File: src/rtl/cmp_unit.sv
// cmp_unit: multi-cycle chunked subtract/compare unit with valid/ready handshakes
// Ports:
//   clk, rst (sync, active-low)
//   in_valid/in_ready, op1, op2, signed_mode : operand channel
//   out_valid/out_ready, result, equal/greater/less : result channel
//   busy : high while an operation is in CALC or HOLD
module cmp_unit #(
    parameter int WIDTH = 16,
    parameter int CHUNK = 4
) (
    input  logic             clk,
    input  logic             rst,
    input  logic             in_valid,
    output logic             in_ready,
    input  logic [WIDTH-1:0] op1,
    input  logic [WIDTH-1:0] op2,
    input  logic             signed_mode,
    output logic             out_valid,
    input  logic             out_ready,
    output logic [WIDTH-1:0] result,
    output logic             equal,
    output logic             greater,
    output logic             less,
    output logic             busy
);
    localparam int NCHUNK = CHUNK > 0 ? WIDTH / CHUNK : 1;
    localparam int CW = NCHUNK > 1 ? $clog2(NCHUNK) : 1;
    localparam logic [CW-1:0] LAST = CW'(NCHUNK - 1);

    generate
        if (CHUNK < 1 || WIDTH < 2 || WIDTH % (CHUNK < 1 ? 1 : CHUNK) != 0) begin : g_bad_params
            $error("cmp_unit: WIDTH must be >= 2 and a multiple of CHUNK >= 1");
        end
    endgenerate

    typedef enum logic [1:0] {IDLE, CALC, HOLD} state_t;
    state_t state, state_n;

    logic [WIDTH-1:0]       a_sr, b_sr, acc, acc_n;
    logic [CW-1:0]          cnt;
    logic                   a_msb, b_msb, sm, borrow;
    logic [CHUNK:0]         diff;
    logic [WIDTH+CHUNK-1:0] cat;
    logic                   last, eq, lt, n, v;

    assign in_ready  = rst && state == IDLE;
    assign out_valid = state == HOLD;
    assign busy      = state != IDLE;

    // Operands shift right so the active slice is always the low CHUNK bits;
    // finished slices enter acc from the top, so after NCHUNK cycles acc is in order.
    always_comb begin
        diff  = {1'b0, a_sr[CHUNK-1:0]} - {1'b0, b_sr[CHUNK-1:0]} - {{CHUNK{1'b0}}, borrow};
        cat   = {diff[CHUNK-1:0], acc};
        acc_n = cat[WIDTH+CHUNK-1:CHUNK];
        last  = cnt == LAST;
        eq    = acc_n == '0;
        n     = acc_n[WIDTH-1];
        v     = (a_msb != b_msb) && (n != a_msb);
        lt    = sm ? n ^ v : diff[CHUNK];
    end

    always_comb begin
        state_n = state;
        case (state)
            IDLE:    state_n = in_valid ? CALC : IDLE;
            CALC:    state_n = last ? HOLD : CALC;
            HOLD:    state_n = out_ready ? IDLE : HOLD;
            default: state_n = IDLE;
        endcase
    end

    always_ff @(posedge clk) begin
        if (!rst) state <= IDLE;
        else      state <= state_n;
    end

    always_ff @(posedge clk) begin
        if (!rst) begin
            a_sr    <= '0;
            b_sr    <= '0;
            acc     <= '0;
            cnt     <= '0;
            a_msb   <= 1'b0;
            b_msb   <= 1'b0;
            sm      <= 1'b0;
            borrow  <= 1'b0;
            result  <= '0;
            equal   <= 1'b0;
            greater <= 1'b0;
            less    <= 1'b0;
        end else begin
            case (state)
                IDLE: if (in_valid) begin
                    a_sr   <= op1;
                    b_sr   <= op2;
                    a_msb  <= op1[WIDTH-1];
                    b_msb  <= op2[WIDTH-1];
                    sm     <= signed_mode;
                    borrow <= 1'b0;
                    cnt    <= '0;
                end
                CALC: begin
                    a_sr   <= a_sr >> CHUNK;
                    b_sr   <= b_sr >> CHUNK;
                    acc    <= acc_n;
                    borrow <= diff[CHUNK];
                    cnt    <= cnt + 1'b1;
                    if (last) begin
                        result  <= acc_n;
                        equal   <= eq;
                        less    <= !eq && lt;
                        greater <= !eq && !lt;
                    end
                end
                HOLD: if (out_ready) begin
                    equal   <= 1'b0;
                    greater <= 1'b0;
                    less    <= 1'b0;
                end
                default: ;
            endcase
        end
    end
endmodule

File: config.mk
export PLATFORM = ihp-sg13g2
export DESIGN_NAME = cmp_unit
export DESIGN_NICKNAME = d
export VERILOG_FILES = /design/src/rtl/cmp_unit.sv
export SDC_FILE = /design/constraint.sdc
export NUM_CORES = 1
export LEC_CHECK = 0
export BUFFER_PORTS_ARGS = -buffer_cell sg13g2_buf_2
export CORE_MARGIN = 35
export CORE_UTILIZATION = 30
export CTS_CLUSTER_DIAMETER = 200
export DETAILED_ROUTE_END_ITERATION = 12
export HOLD_SLACK_MARGIN = 0.06
export PLACE_DENSITY = 0.59
export SYNTH_ARGS = -nofsm -noshare
export SYNTH_HDL_FRONTEND = slang
export SYNTH_SLANG_ARGS = --single-unit
File: constraint.sdc
create_clock -name clk -period 1.3 [get_ports clk]
set_clock_uncertainty 0.05 [all_clocks]
set_input_delay 0.195 -clock clk [delete_from_list [all_inputs] [get_ports clk]]
set_output_delay 0.195 -clock clk [all_outputs]
set_load 0.01 [all_outputs]
After elaboration in Yosys (flattened, before gate mapping)
Cells that the tools add are included.
W data, S select, Z words.
{"block": "word_totals", "elab_cells": 60, "inputBits": 37, "regBits": 75, "output_inout_bits": 22}
{"block": "op_classes", "add_sub_neg": 3, "n_bitwise": 1, "reduce_logical": 15, "muxes": 20, "n_eq_ne": 8}
{"op": "$pmux W16 S2", "n": 2}
{"op": "$mux W16", "n": 2}
{"op": "$logic_not A16 Y1", "n": 1}
{"op": "$pmux W1 S2", "n": 4}
{"op": "$mux W1", "n": 7}
{"op": "$mux W2", "n": 3}
{"op": "$pmux W2 S3", "n": 1}
{"op": "$reduce_and A2 Y1", "n": 3}
{"op": "$reduce_bool A2 Y1", "n": 3}
{"op": "$sub A4 B4 Y5", "n": 1}
{"op": "$sub A5 B1 Y5", "n": 1}
{"op": "$eq A2 B2 Y1 const B", "n": 2}
{"op": "$logic_and A1 B1 Y1", "n": 4}
{"op": "$ne A2 B2 Y1 const B", "n": 2}
{"op": "$pmux W2 S2", "n": 1}
{"op": "$reduce_and A3 Y1", "n": 1}
{"op": "$add A2 B1 Y2 const B", "n": 1}
{"op": "$eq A2 B1 Y1 const B", "n": 1}
{"op": "$logic_not A1 Y1", "n": 2}
{"op": "$logic_not A2 Y1", "n": 1}
{"op": "$ne A1 B1 Y1", "n": 2}
{"op": "$ne A2 B1 Y1 const B", "n": 1}
{"op": "$xor A1 B1 Y1", "n": 1}

Logic depth before layout (Yosys ltp)
Gate-level depths: netlist of the first run.
{"block": "logic_depth", "depth_word": 10, "ltp_mapped": 7, "mapped_depth_nobuf": 6}

Worst setup path before layout of the first run
Ideal clock, no wire load.
{"block": "synth_path", "path_kind": "register to register", "start": "reg b_sr[0]", "end": "reg less", "setup_ns": 0.118, "path_buffers": 0, "setup_slack_ns": -0.115, "required_ns": 1.132, "stages_incl_launch_ff": 7, "arrival_ns": 1.248, "synth_period_minus_slack_ns": 1.415, "cell_sequence": "dfrbpq_1 > or2_2 > nand4_1 > a221oi_1 > nand4_1 > a221oi_1 > a21o_1"}
{"block": "synth_between", "elab_chain_len": 9, "word_cells_on_any_way": 11, "classes_between": "2 x add/sub; 1 x eq/ne; 3 x mux; 1 x bitwise; 4 x reduce/logical"}
{"element": "start: declaration", "line": "39", "rtl": "logic [WIDTH-1:0] a_sr, b_sr, acc, acc_n;"}
{"element": "start signal: assignment", "line": "96", "rtl": "b_sr <= op2;"}
{"element": "start signal: assignment", "line": "105", "rtl": "b_sr <= b_sr >> CHUNK;"}
{"element": "$sub A4 B4 Y5 (*)", "line": "53", "rtl": "diff = {1'b0, a_sr[CHUNK-1:0]} - {1'b0, b_sr[CHUNK-1:0]} - {{CHUNK{1'b0}}, borrow};"}
{"element": "$sub A5 B1 Y5 (*)", "line": "53"}
{"element": "$ne A1 B1 Y1", "line": "59", "rtl": "v = (a_msb != b_msb) && (n != a_msb);"}
{"element": "$logic_and A1 B1 Y1", "line": "59"}
{"element": "$xor A1 B1 Y1", "line": "60", "rtl": "lt = sm ? n ^ v : diff[CHUNK];"}
{"element": "$mux W1", "line": "60"}
{"element": "$logic_and A1 B1 Y1 (*)", "line": "112", "rtl": "less <= !eq && lt;"}
{"element": "$mux W1 (*)", "line": "109", "rtl": "if (last) begin"}
{"element": "$pmux W1 S2 (*)", "line": "93", "rtl": "case (state)"}
{"element": "end signal: assignment", "line": "112"}
{"element": "end: declaration", "line": "23", "rtl": "output logic less,"}
Mark *: on every way between the ends. The rest lies on a longest branch, timed or not. The select of a mux whose other input is x is not followed.
A chain may end at the register's enable or synchronous reset.

Final worst setup path of the first run
Same ends and word-level chain as after synthesis.

==> flow_summary.json, run 1 <==
{
  "die_x_um": 218,
  "start_util_pct": 31.0,
  "use_metal3_pct": 6.18,
  "gp_congestion": 0.517,
  "outcome": "finished with violations",
  "cts_tree": "built",
  "grt_overflow": 0,
  "insertion_delay_ps": 300,
  "grt_max_degree": 17,
  "tightest_slew_ps": 276,
  "ir_drop_v": 0.0299,
  "holdCritPathClass": "in -> reg",
  "cp.arrival_ps": 1450,
  "h-tree-depth": 4,
  "worstHoldEndpoint": "state[1]",
  "fp.coreArea_um2": 21200,
  "r2r_cells": 6,
  "synth.distinct_cells": 25,
  "power_leakage_nw": 806,
  "antenna_found_initial": 0,
  "grtUsageTotal_pct": 4.15,
  "syn_area_per_cell_um2": 15.0,
  "n_antenna_cell": 0,
  "numCtsBuffers": 17,
  "ys_seq_elements": 71,
  "yosys.area.top_type": "dfrbpq_1",
  "fin_ws_ps": -23.7,
  "synthTopCellsByArea": "dfrbpq_1 (53%), nor2_1 (9.7%), nand2_1 (6.5%)",
  "postLayoutCoreUtil_pct": 42.2,
  "die_area_um2": 47400,
  "num_io_pins": 59,
  "fin_crit_ps": 1320,
  "layout-drive-gt1-share_pct": 14.0,
  "clockRootBuffer": "buf_8",
  "crit_type": "reg -> reg",
  "grtUsagemetal4_pct": 0,
  "cts.sinks": 71,
  "grt_pass1_vias": 3467,
  "worst_setup_path_start_kind": "flop",
  "place_ws_ps": -47.1,
  "wl_per_cell_um": 22.2,
  "die_y_um": 218,
  "drv_cap": 0,
  "nets": 675,
  "ys.flop_type": "dfrbpq_1",
  "ys_seq_area_share_pct": 53.1,
  "slew_violations": 0,
  "final_area_um2": 8940,
  "grt_pass1_wl_um": 22600,
  "violations": "max-fanout violations, negative setup slack",
  "rrSetupSlack_ps": -20,
  "rows": 38,
  "wl_metal2_um": 8260,
  "grt.busiest_layer": "Metal2",
  "fmaxAchievable_ghz": 0.755,
  "wl_um": 14500,
  "worstPathCellList": "or2_2 -> nand4_1 -> a221oi_1 -> nand4_1 -> a221oi_1 -> a21o_1",
  "antenna_left": 0,
  "synth_top_area_share_pct": 53.1,
  "hold_viol": 0,
  "holdCritStartpoint": "out_ready",
  "r2r-start": "b_sr[0]",
  "synth_cells": 438,
  "route.metal4.wl_um": 390,
  "placed_area_um2": 7850,
  "cts.clk_slew.worst_paths_ps": 30,
  "min_period_over_period_pct": 102,
  "cpPeakStageDelay_ps": 220,
  "end_kind": "flop",
  "dr_total_vias": 3392,
  "routed_via_density": 5.21,
  "wl_metal3_um": 5810,
  "clockBufferDepth": 2,
  "hpwl_um": 11600,
  "cp_max_fo": 4,
  "drv_fanout": 1,
  "relSlewSlack_pct": 89.0,
  "drc": 0,
  "synth_area_um2": 6560,
  "regToRegEndpoint": "less",
  "drtIter0Drc": 164,
  "io_buffers": 58,
  "setup_viol": 2,
  "synth_warnings": 1,
  "area_growth_pct": 36.4,
  "cpMaxStageDelayCell": "a221oi_1",
  "tns_ps": -26.5,
  "n_tap_cell": 0,
  "metal2_usage_pct": 10.9,
  "rsz0062_at_grt": "yes",
  "dr.pass1.iters": 4,
  "finalPower_mw": 6.37,
  "worstPathRequired_ps": 1430,
  "hold_depth": 3,
  "p_per_area_nw_per_um2": 713
}
[layout by cell type, fill, tap and decap left out, types with 2 or more instances in the layout]
master         count
a21oi_1           38
nand3b_1           2
a221oi_1           4
o21ai_1           28
nand2b_2           2
nand2_1           59
nor2_1            88
buf_2             64
and2_1             4
tiehi             71
buf_16            16
or2_1              3
xnor2_1            5
nand3_1            7
buf_1             72
nor2b_1            5
a22oi_1           30
nand2b_1          10
nor4_1             3
nor3_1             6
nand4_1            3
a21o_1             3
and3_1             4
dfrbpq_2           3
dfrbpq_1          68
inv_1             36
dlygate4sd3_1     10
[logic make-up after synthesis]
group                     synth area share, %
and+or+nand+nor                          24.5
AOI/OAI and AO/OA                        15.7
other                                   0.111
buffers and inverters                    5.54
DFF                                      53.1
xor gates and xnor gates                 1.11
[synth_stat cells, types with 4 or more instances]
library cell and count:
a221oi_1 4, and3_1 5, and2_1 4, inv_1 28, nand2_1 59, nor2_1 88, nand2b_1 10, xnor2_1 5
buf_1 29, a22oi_1 30, a21oi_1 39, nor2b_1 5, nor3_1 6, dfrbpq_1 71, nor4_1 4, o21ai_1 28
nand3_1 7
[report_power, final]
part           internal (mW)  switching [mW]
registers               3.09          0.0468
logic                  0.233           0.302
clock network           1.91           0.788
total                   5.24            1.14
[worst max-delay path by stage]
stage	start	to	slack, ps	cells after the start
final	b_sr[0]	less	-20	6
after global routing	b_sr[1]	less	-100	6
after CTS	a_sr[3]	less	-40	6
after detailed placement	a_sr[0]	less	-50	6
after global placement	b_sr[1]	greater	20	8
after floorplan	b_sr[0]	less	-30	6
[per-layer routing]
| layer | vias up | share of wire [%] |
|---|---|---|
| Metal2 | 1479 | 57 |
| Metal1 | 1858 | - |
| Metal5 | - | 0 |
| Metal3 | 55 | 40 |
| Metal4 | 0 | 2.7 |
[flip-flops by register name (all words and copies together) (netlist names), 2 cells and up]
signal	count
b_sr	16
cnt	2
a_sr	16
state	2
acc	12
result	16
[worst max-delay path, delay by kind of cell (launching register included)]
family / cells / cell delay (ps)
compound gates: 3 / 530
flops: 1 / 190
simple gates: 3 / 430
[layout make-up]
cell class                      count  area (um^2)
Clock buffer                       23          793
Clock inverter                      9         49.0
Fill cell                        1350        12200
Inverter                           28          154
Multi-Input combinational cell    309         2720
Sequential cell                    71         3480
Tie cell                           71          515
Timing Repair Buffer              140         1220
[stage by stage]
| stage | instances | hold slack [ps] |
|---|---|---|
| 3_3_place_gp | 601 | 236 |
| 2_1_floorplan | 508 | 228 |
| 5_1_grt | 651 | 76.2 |
| 6_report | 651 | 86.6 |
| 3_5_place_dp | 601 | 233 |
| 4_1_cts | 648 | 76.8 |
[what timing repair did]
action | CTS | global route
resized for setup | 2 | 5
pin swaps | 3 | 7
setup endpoints to repair | 5 | 7
hold endpoints to repair | 14 | 0
hold buffers | 10 | 0
setup buffers | 5 | 3
(Power assumes the default switching activity.)
==> run 2, diff against run 1 <==
Settings changed: CORE_UTILIZATION 30 to 51, PLACE_DENSITY 0.59 to 0.86.
==> flow_summary.json, run 2 (same netlist as run 1, synthesis figures left out) <==
{
  "dr_total_vias": 3511,
  "power_leakage_nw": 290,
  "slew_violations": 0,
  "antenna_found_initial": 0,
  "numCtsBuffers": 17,
  "drtIter0Drc": 250,
  "die_y_um": 183,
  "rrSetupSlack_ps": -40,
  "relSlewSlack_pct": 90.8,
  "area_growth_pct": 31.6,
  "num_io_pins": 59,
  "cts.clk_slew.worst_paths_ps": 40,
  "layout-drive-gt1-share_pct": 14.8,
  "wl_per_cell_um": 21.7,
  "die_area_um2": 33600,
  "cp.arrival_ps": 1510,
  "outcome": "finished with violations",
  "grt_pass1_wl_um": 22000,
  "start_util_pct": 52.8,
  "final_area_um2": 8620,
  "fin_crit_ps": 1340,
  "crit_type": "reg -> reg",
  "rows": 29,
  "dr.pass1.iters": 5,
  "cp_max_fo": 3,
  "antenna_left": 0,
  "grt_max_degree": 17,
  "r2r-start": "b_sr[1]",
  "h-tree-depth": 4,
  "n_antenna_cell": 0,
  "hold_viol": 0,
  "n_tap_cell": 0,
  "nets": 672,
  "hpwl_um": 10900,
  "fmaxAchievable_ghz": 0.745,
  "worst_setup_path_start_kind": "flop",
  "drv_cap": 0,
  "tightest_slew_ps": 231,
  "worstPathRequired_ps": 1470,
  "insertion_delay_ps": 340,
  "cts.sinks": 71,
  "fp.coreArea_um2": 12400,
  "end_kind": "flop",
  "final_common_cell": "nor2_1",
  "min_period_over_period_pct": 103,
  "clockRootBuffer": "buf_4",
  "wl_metal2_um": 7750,
  "routed_via_density": 5.42,
  "drv_fanout": 1,
  "grt_pass1_vias": 3476,
  "cp-startpoint": "b_sr[1]",
  "p_per_area_nw_per_um2": 614,
  "fin_cells": 648,
  "postLayoutCoreUtil_pct": 69.4,
  "nFillCells": 574,
  "placed_area_um2": 7880,
  "holdCritPathClass": "in -> reg",
  "holdCritStartpoint": "out_ready",
  "wl_metal3_um": 5750,
  "drc": 0,
  "top_regs": "a_sr: 16 flops, b_sr: 16 flops, result: 16 flops",
  "grt_overflow": 0,
  "finalPower_mw": 5.29,
  "regArea_um2": 3490,
  "layout_common_cells": "nor2_1 (88), tiehi (71), dfrbpq_1 (67)",
  "ir_drop_v": 0.0103,
  "violations": "max-fanout violations, negative setup slack",
  "rsz0062_at_grt": "yes",
  "fin_ws_ps": -42.4,
  "cts_tree": "built",
  "tns_ps": -88.7,
  "die_x_um": 183,
  "io_buffers": 58,
  "clockBufferDepth": 2,
  "grtUsageTotal_pct": 5.66,
  "numPlacedInstances": 598,
  "gp_congestion": 0.525,
  "setup_viol": 3,
  "multi_input_area_um2": 2730,
  "route.metal4.wl_um": 545,
  "wl_um": 14100
}
## run 2: final timing paths
check	to	cells past startpoint
min reg2reg	result[0]	2
max reg2reg	less	6
min	state[1]	3
max	less	6
## run 2: timing repair
| item | in CTS | in global routing |
|---|---|---|
| hold endpoints to repair | 14 | 0 |
| setup buffers | 4 | 4 |
| hold buffers | 10 | 0 |
| setup endpoints to repair | 3 | 8 |
| resized for setup | 2 | 7 |
| pin swaps | 6 | 9 |
## run 2: layout make-up
class	instances	share of cell area, %
Multi-Input combinational cell	309	31.6
Clock buffer	23	5.05
Timing Repair Buffer	137	14.6
Clock inverter	9	0.568
Sequential cell	71	40.4
Tie cell	71	5.98
Inverter	28	1.79
## run 2: stage by stage
step,setup slack [ps],hold slack [ps]
after detailed placement,-3.83,234
after global routing,-172,62.7
final,-42.4,71.0
after CTS,-15.1,62.0
after floorplan,-29.0,228
after global placement,38.1,233
## run 2: report_power, final
part | switching (mW) | internal, mW
Clock | 0.623 | 0.999
Combinational | 0.305 | 0.233
Sequential | 0.0483 | 3.09
Total | 0.976 | 4.32
## run 2: critical path: stages, from the launching register on
cell and delay, ps:
dfrbpq_2 190, nand2b_2 90, nand4_1 180, a221oi_1 170, nand4_1 180, a221oi_1 210
a21o_1 150
## run 2: metal layers
| layer | track usage (%) | share of wire, % |
|---|---|---|
| Metal2 | 15.0 | 55 |
| Metal3 | 8.27 | 41 |
| Metal4 | 0.0778 | 3.9 |
| Metal5 | 0 | 0.11 |
==> run 3, diff against run 2 <==
Settings changed: CORE_UTILIZATION 51 to 49, PLACE_DENSITY 0.86 to 0.84, SLEW_MARGIN set to 20.
==> flow_summary.json, run 3 (same netlist as run 1, synthesis figures left out) <==
{
  "cts.sinks": 71,
  "cts.clk_slew.worst_paths_ps": 30,
  "fp.coreArea_um2": 12600,
  "grt_pass1_vias": 3451,
  "wl_metal2_um": 7990,
  "cp_max_fo": 3,
  "multi_input_area_um2": 2730,
  "die_area_um2": 34500,
  "finalPower_mw": 5.30,
  "fmaxAchievable_ghz": 0.734,
  "hpwl_um": 11300,
  "dr_total_vias": 3578,
  "holdCritStartpoint": "in_valid",
  "wl_metal3_um": 5670,
  "dr.pass1.iters": 4,
  "clockRootBuffer": "buf_4",
  "worstPathRequired_ps": 1470,
  "p_per_area_nw_per_um2": 618,
  "area_growth_pct": 30.9,
  "final_common_cell": "nor2_1",
  "rsz0062_at_grt": "yes",
  "cpPeakStageDelay_ps": 210,
  "start_util_pct": 51.9,
  "violations": "max-fanout violations, negative setup slack",
  "grt_pass1_wl_um": 22300,
  "regArea_um2": 3490,
  "cts_tree": "built",
  "regToRegEndpoint": "less",
  "outcome": "finished with violations",
  "grtUsageTotal_pct": 5.71,
  "nFillCells": 619,
  "postLayoutCoreUtil_pct": 68.0,
  "relSlewSlack_pct": 90.9,
  "r2r-start": "b_sr[0]",
  "ir_drop_v": 0.00601,
  "rrSetupSlack_ps": -60,
  "wl_per_cell_um": 22.4,
  "numCtsBuffers": 17,
  "worstHoldEndpoint": "a_sr[2]",
  "insertion_delay_ps": 340,
  "antenna_left": 0,
  "hold_depth": 4,
  "tns_ps": -116,
  "fin_crit_ps": 1360,
  "cpMaxStageDelayCell": "a221oi_1",
  "io_buffers": 58,
  "drv_fanout": 1,
  "layout_common_cells": "nor2_1 (88), tiehi (71), dfrbpq_1 (67), buf_2 (67), buf_1 (61)",
  "die_x_um": 186,
  "whs_ps": 99.2,
  "holdCritPathClass": "in -> reg",
  "top_regs": "a_sr: 16 flops, b_sr: 16 flops, result: 16 flops",
  "route.metal4.wl_um": 727,
  "antenna_found_initial": 0,
  "drv_cap": 0,
  "num_io_pins": 59,
  "h-tree-depth": 4,
  "min_period_over_period_pct": 105,
  "drc": 0,
  "n_tap_cell": 0,
  "gp_congestion": 0.505,
  "wl_um": 14400,
  "worstPathCellList": "or2_2 -> nand4_1 -> buf_1 -> buf_2 -> nand4_1 -> nand4_1 -> a221oi_1 -> a21o_1",
  "r2r_cells": 8,
  "path_buf_inv": 2,
  "slew_violations": 0,
  "worst_setup_path_start_kind": "flop",
  "drtIter0Drc": 206,
  "end_kind": "flop",
  "hold_viol": 0,
  "nets": 669,
  "rows": 29,
  "tightest_slew_ps": 228,
  "clockBufferDepth": 2,
  "die_y_um": 186,
  "n_antenna_cell": 0,
  "setup_viol": 3,
  "layout-drive-gt1-share_pct": 14.9,
  "grt_overflow": 0,
  "path_common_cell": "nand4_1",
  "routed_via_density": 5.55,
  "power_leakage_nw": 302,
  "grt_max_degree": 17,
  "crit_type": "reg -> reg",
  "fin_ws_ps": -61.6,
  "cp.arrival_ps": 1530,
  "cp_top_family": "simple AND/OR/NAND/NOR gates"
}
## run 3: cell types whose count changed in the layout (fill, tap and decap cells not counted), sizes merged
cell	previous run	this run
buf	150	146
dlygate4sd3	10	11
## run 3: where the power goes
part           internal [mW]  switching, mW
registers               3.09         0.0469
clock network          0.999          0.622
logic                  0.236          0.313
## run 3: area by class of cell
type / count / area share [%]
Clock buffer: 23 / 5.07
Clock inverter: 9 / 0.571
Inverter: 28 / 1.78
Multi-Input combinational cell: 309 / 31.9
Sequential cell: 71 / 40.6
Tie cell: 71 / 6.00
Timing Repair Buffer: 134 / 14.1
## run 3: worst register-to-register path, delay by kind of cell (launching register included)
family	cells	stage delay (ps)
buf+inv	2	200
flops	1	190
simple gates	4	430
compound gates	2	360
## run 3: how the worst max path moves through the flow
stage	cells after the start	slack, ps	startpoint	end
floorplan	6	-30	b_sr[0]	less
global placement	7	20	b_sr[0]	greater
detailed placement	7	-80	b_sr[1]	greater
CTS	8	-20	b_sr[1]	less
global route	8	-140	b_sr[0]	less
finish	8	-60	b_sr[0]	less
## run 3: through the flow
| stage | worst slack (ps) | instances | cell area, um^2 |
|---|---|---|---|
| 2_1_floorplan | -29.0 | 508 | 7070 |
| 5_1_grt | -143 | 645 | 8580 |
| 3_3_place_gp | 18.1 | 592 | 7800 |
| 3_5_place_dp | -84.7 | 593 | 7810 |
| 4_1_cts | -22.9 | 642 | 8540 |
| 6_report | -61.6 | 645 | 8580 |
## run 3: layer usage
metal,vias to the layer above,GRT usage (%),part of all wire (%)
Metal5,-,0,0.31
Metal4,2,0.0641,5.0
Metal3,144,8.07,39
Metal2,1587,15.5,55
Metal1,1845,-,-
## run 3: what timing repair did
| item | CTS | global route |
|---|---|---|
| setup endpoints to repair | 6 | 23 |
| setup buffers | 6 | 3 |
| gates resized for setup | 5 | 7 |
| hold buffers | 11 | 0 |
| pin swaps | 7 | 8 |
| endpoints found under the hold margin | 14 | 0 |
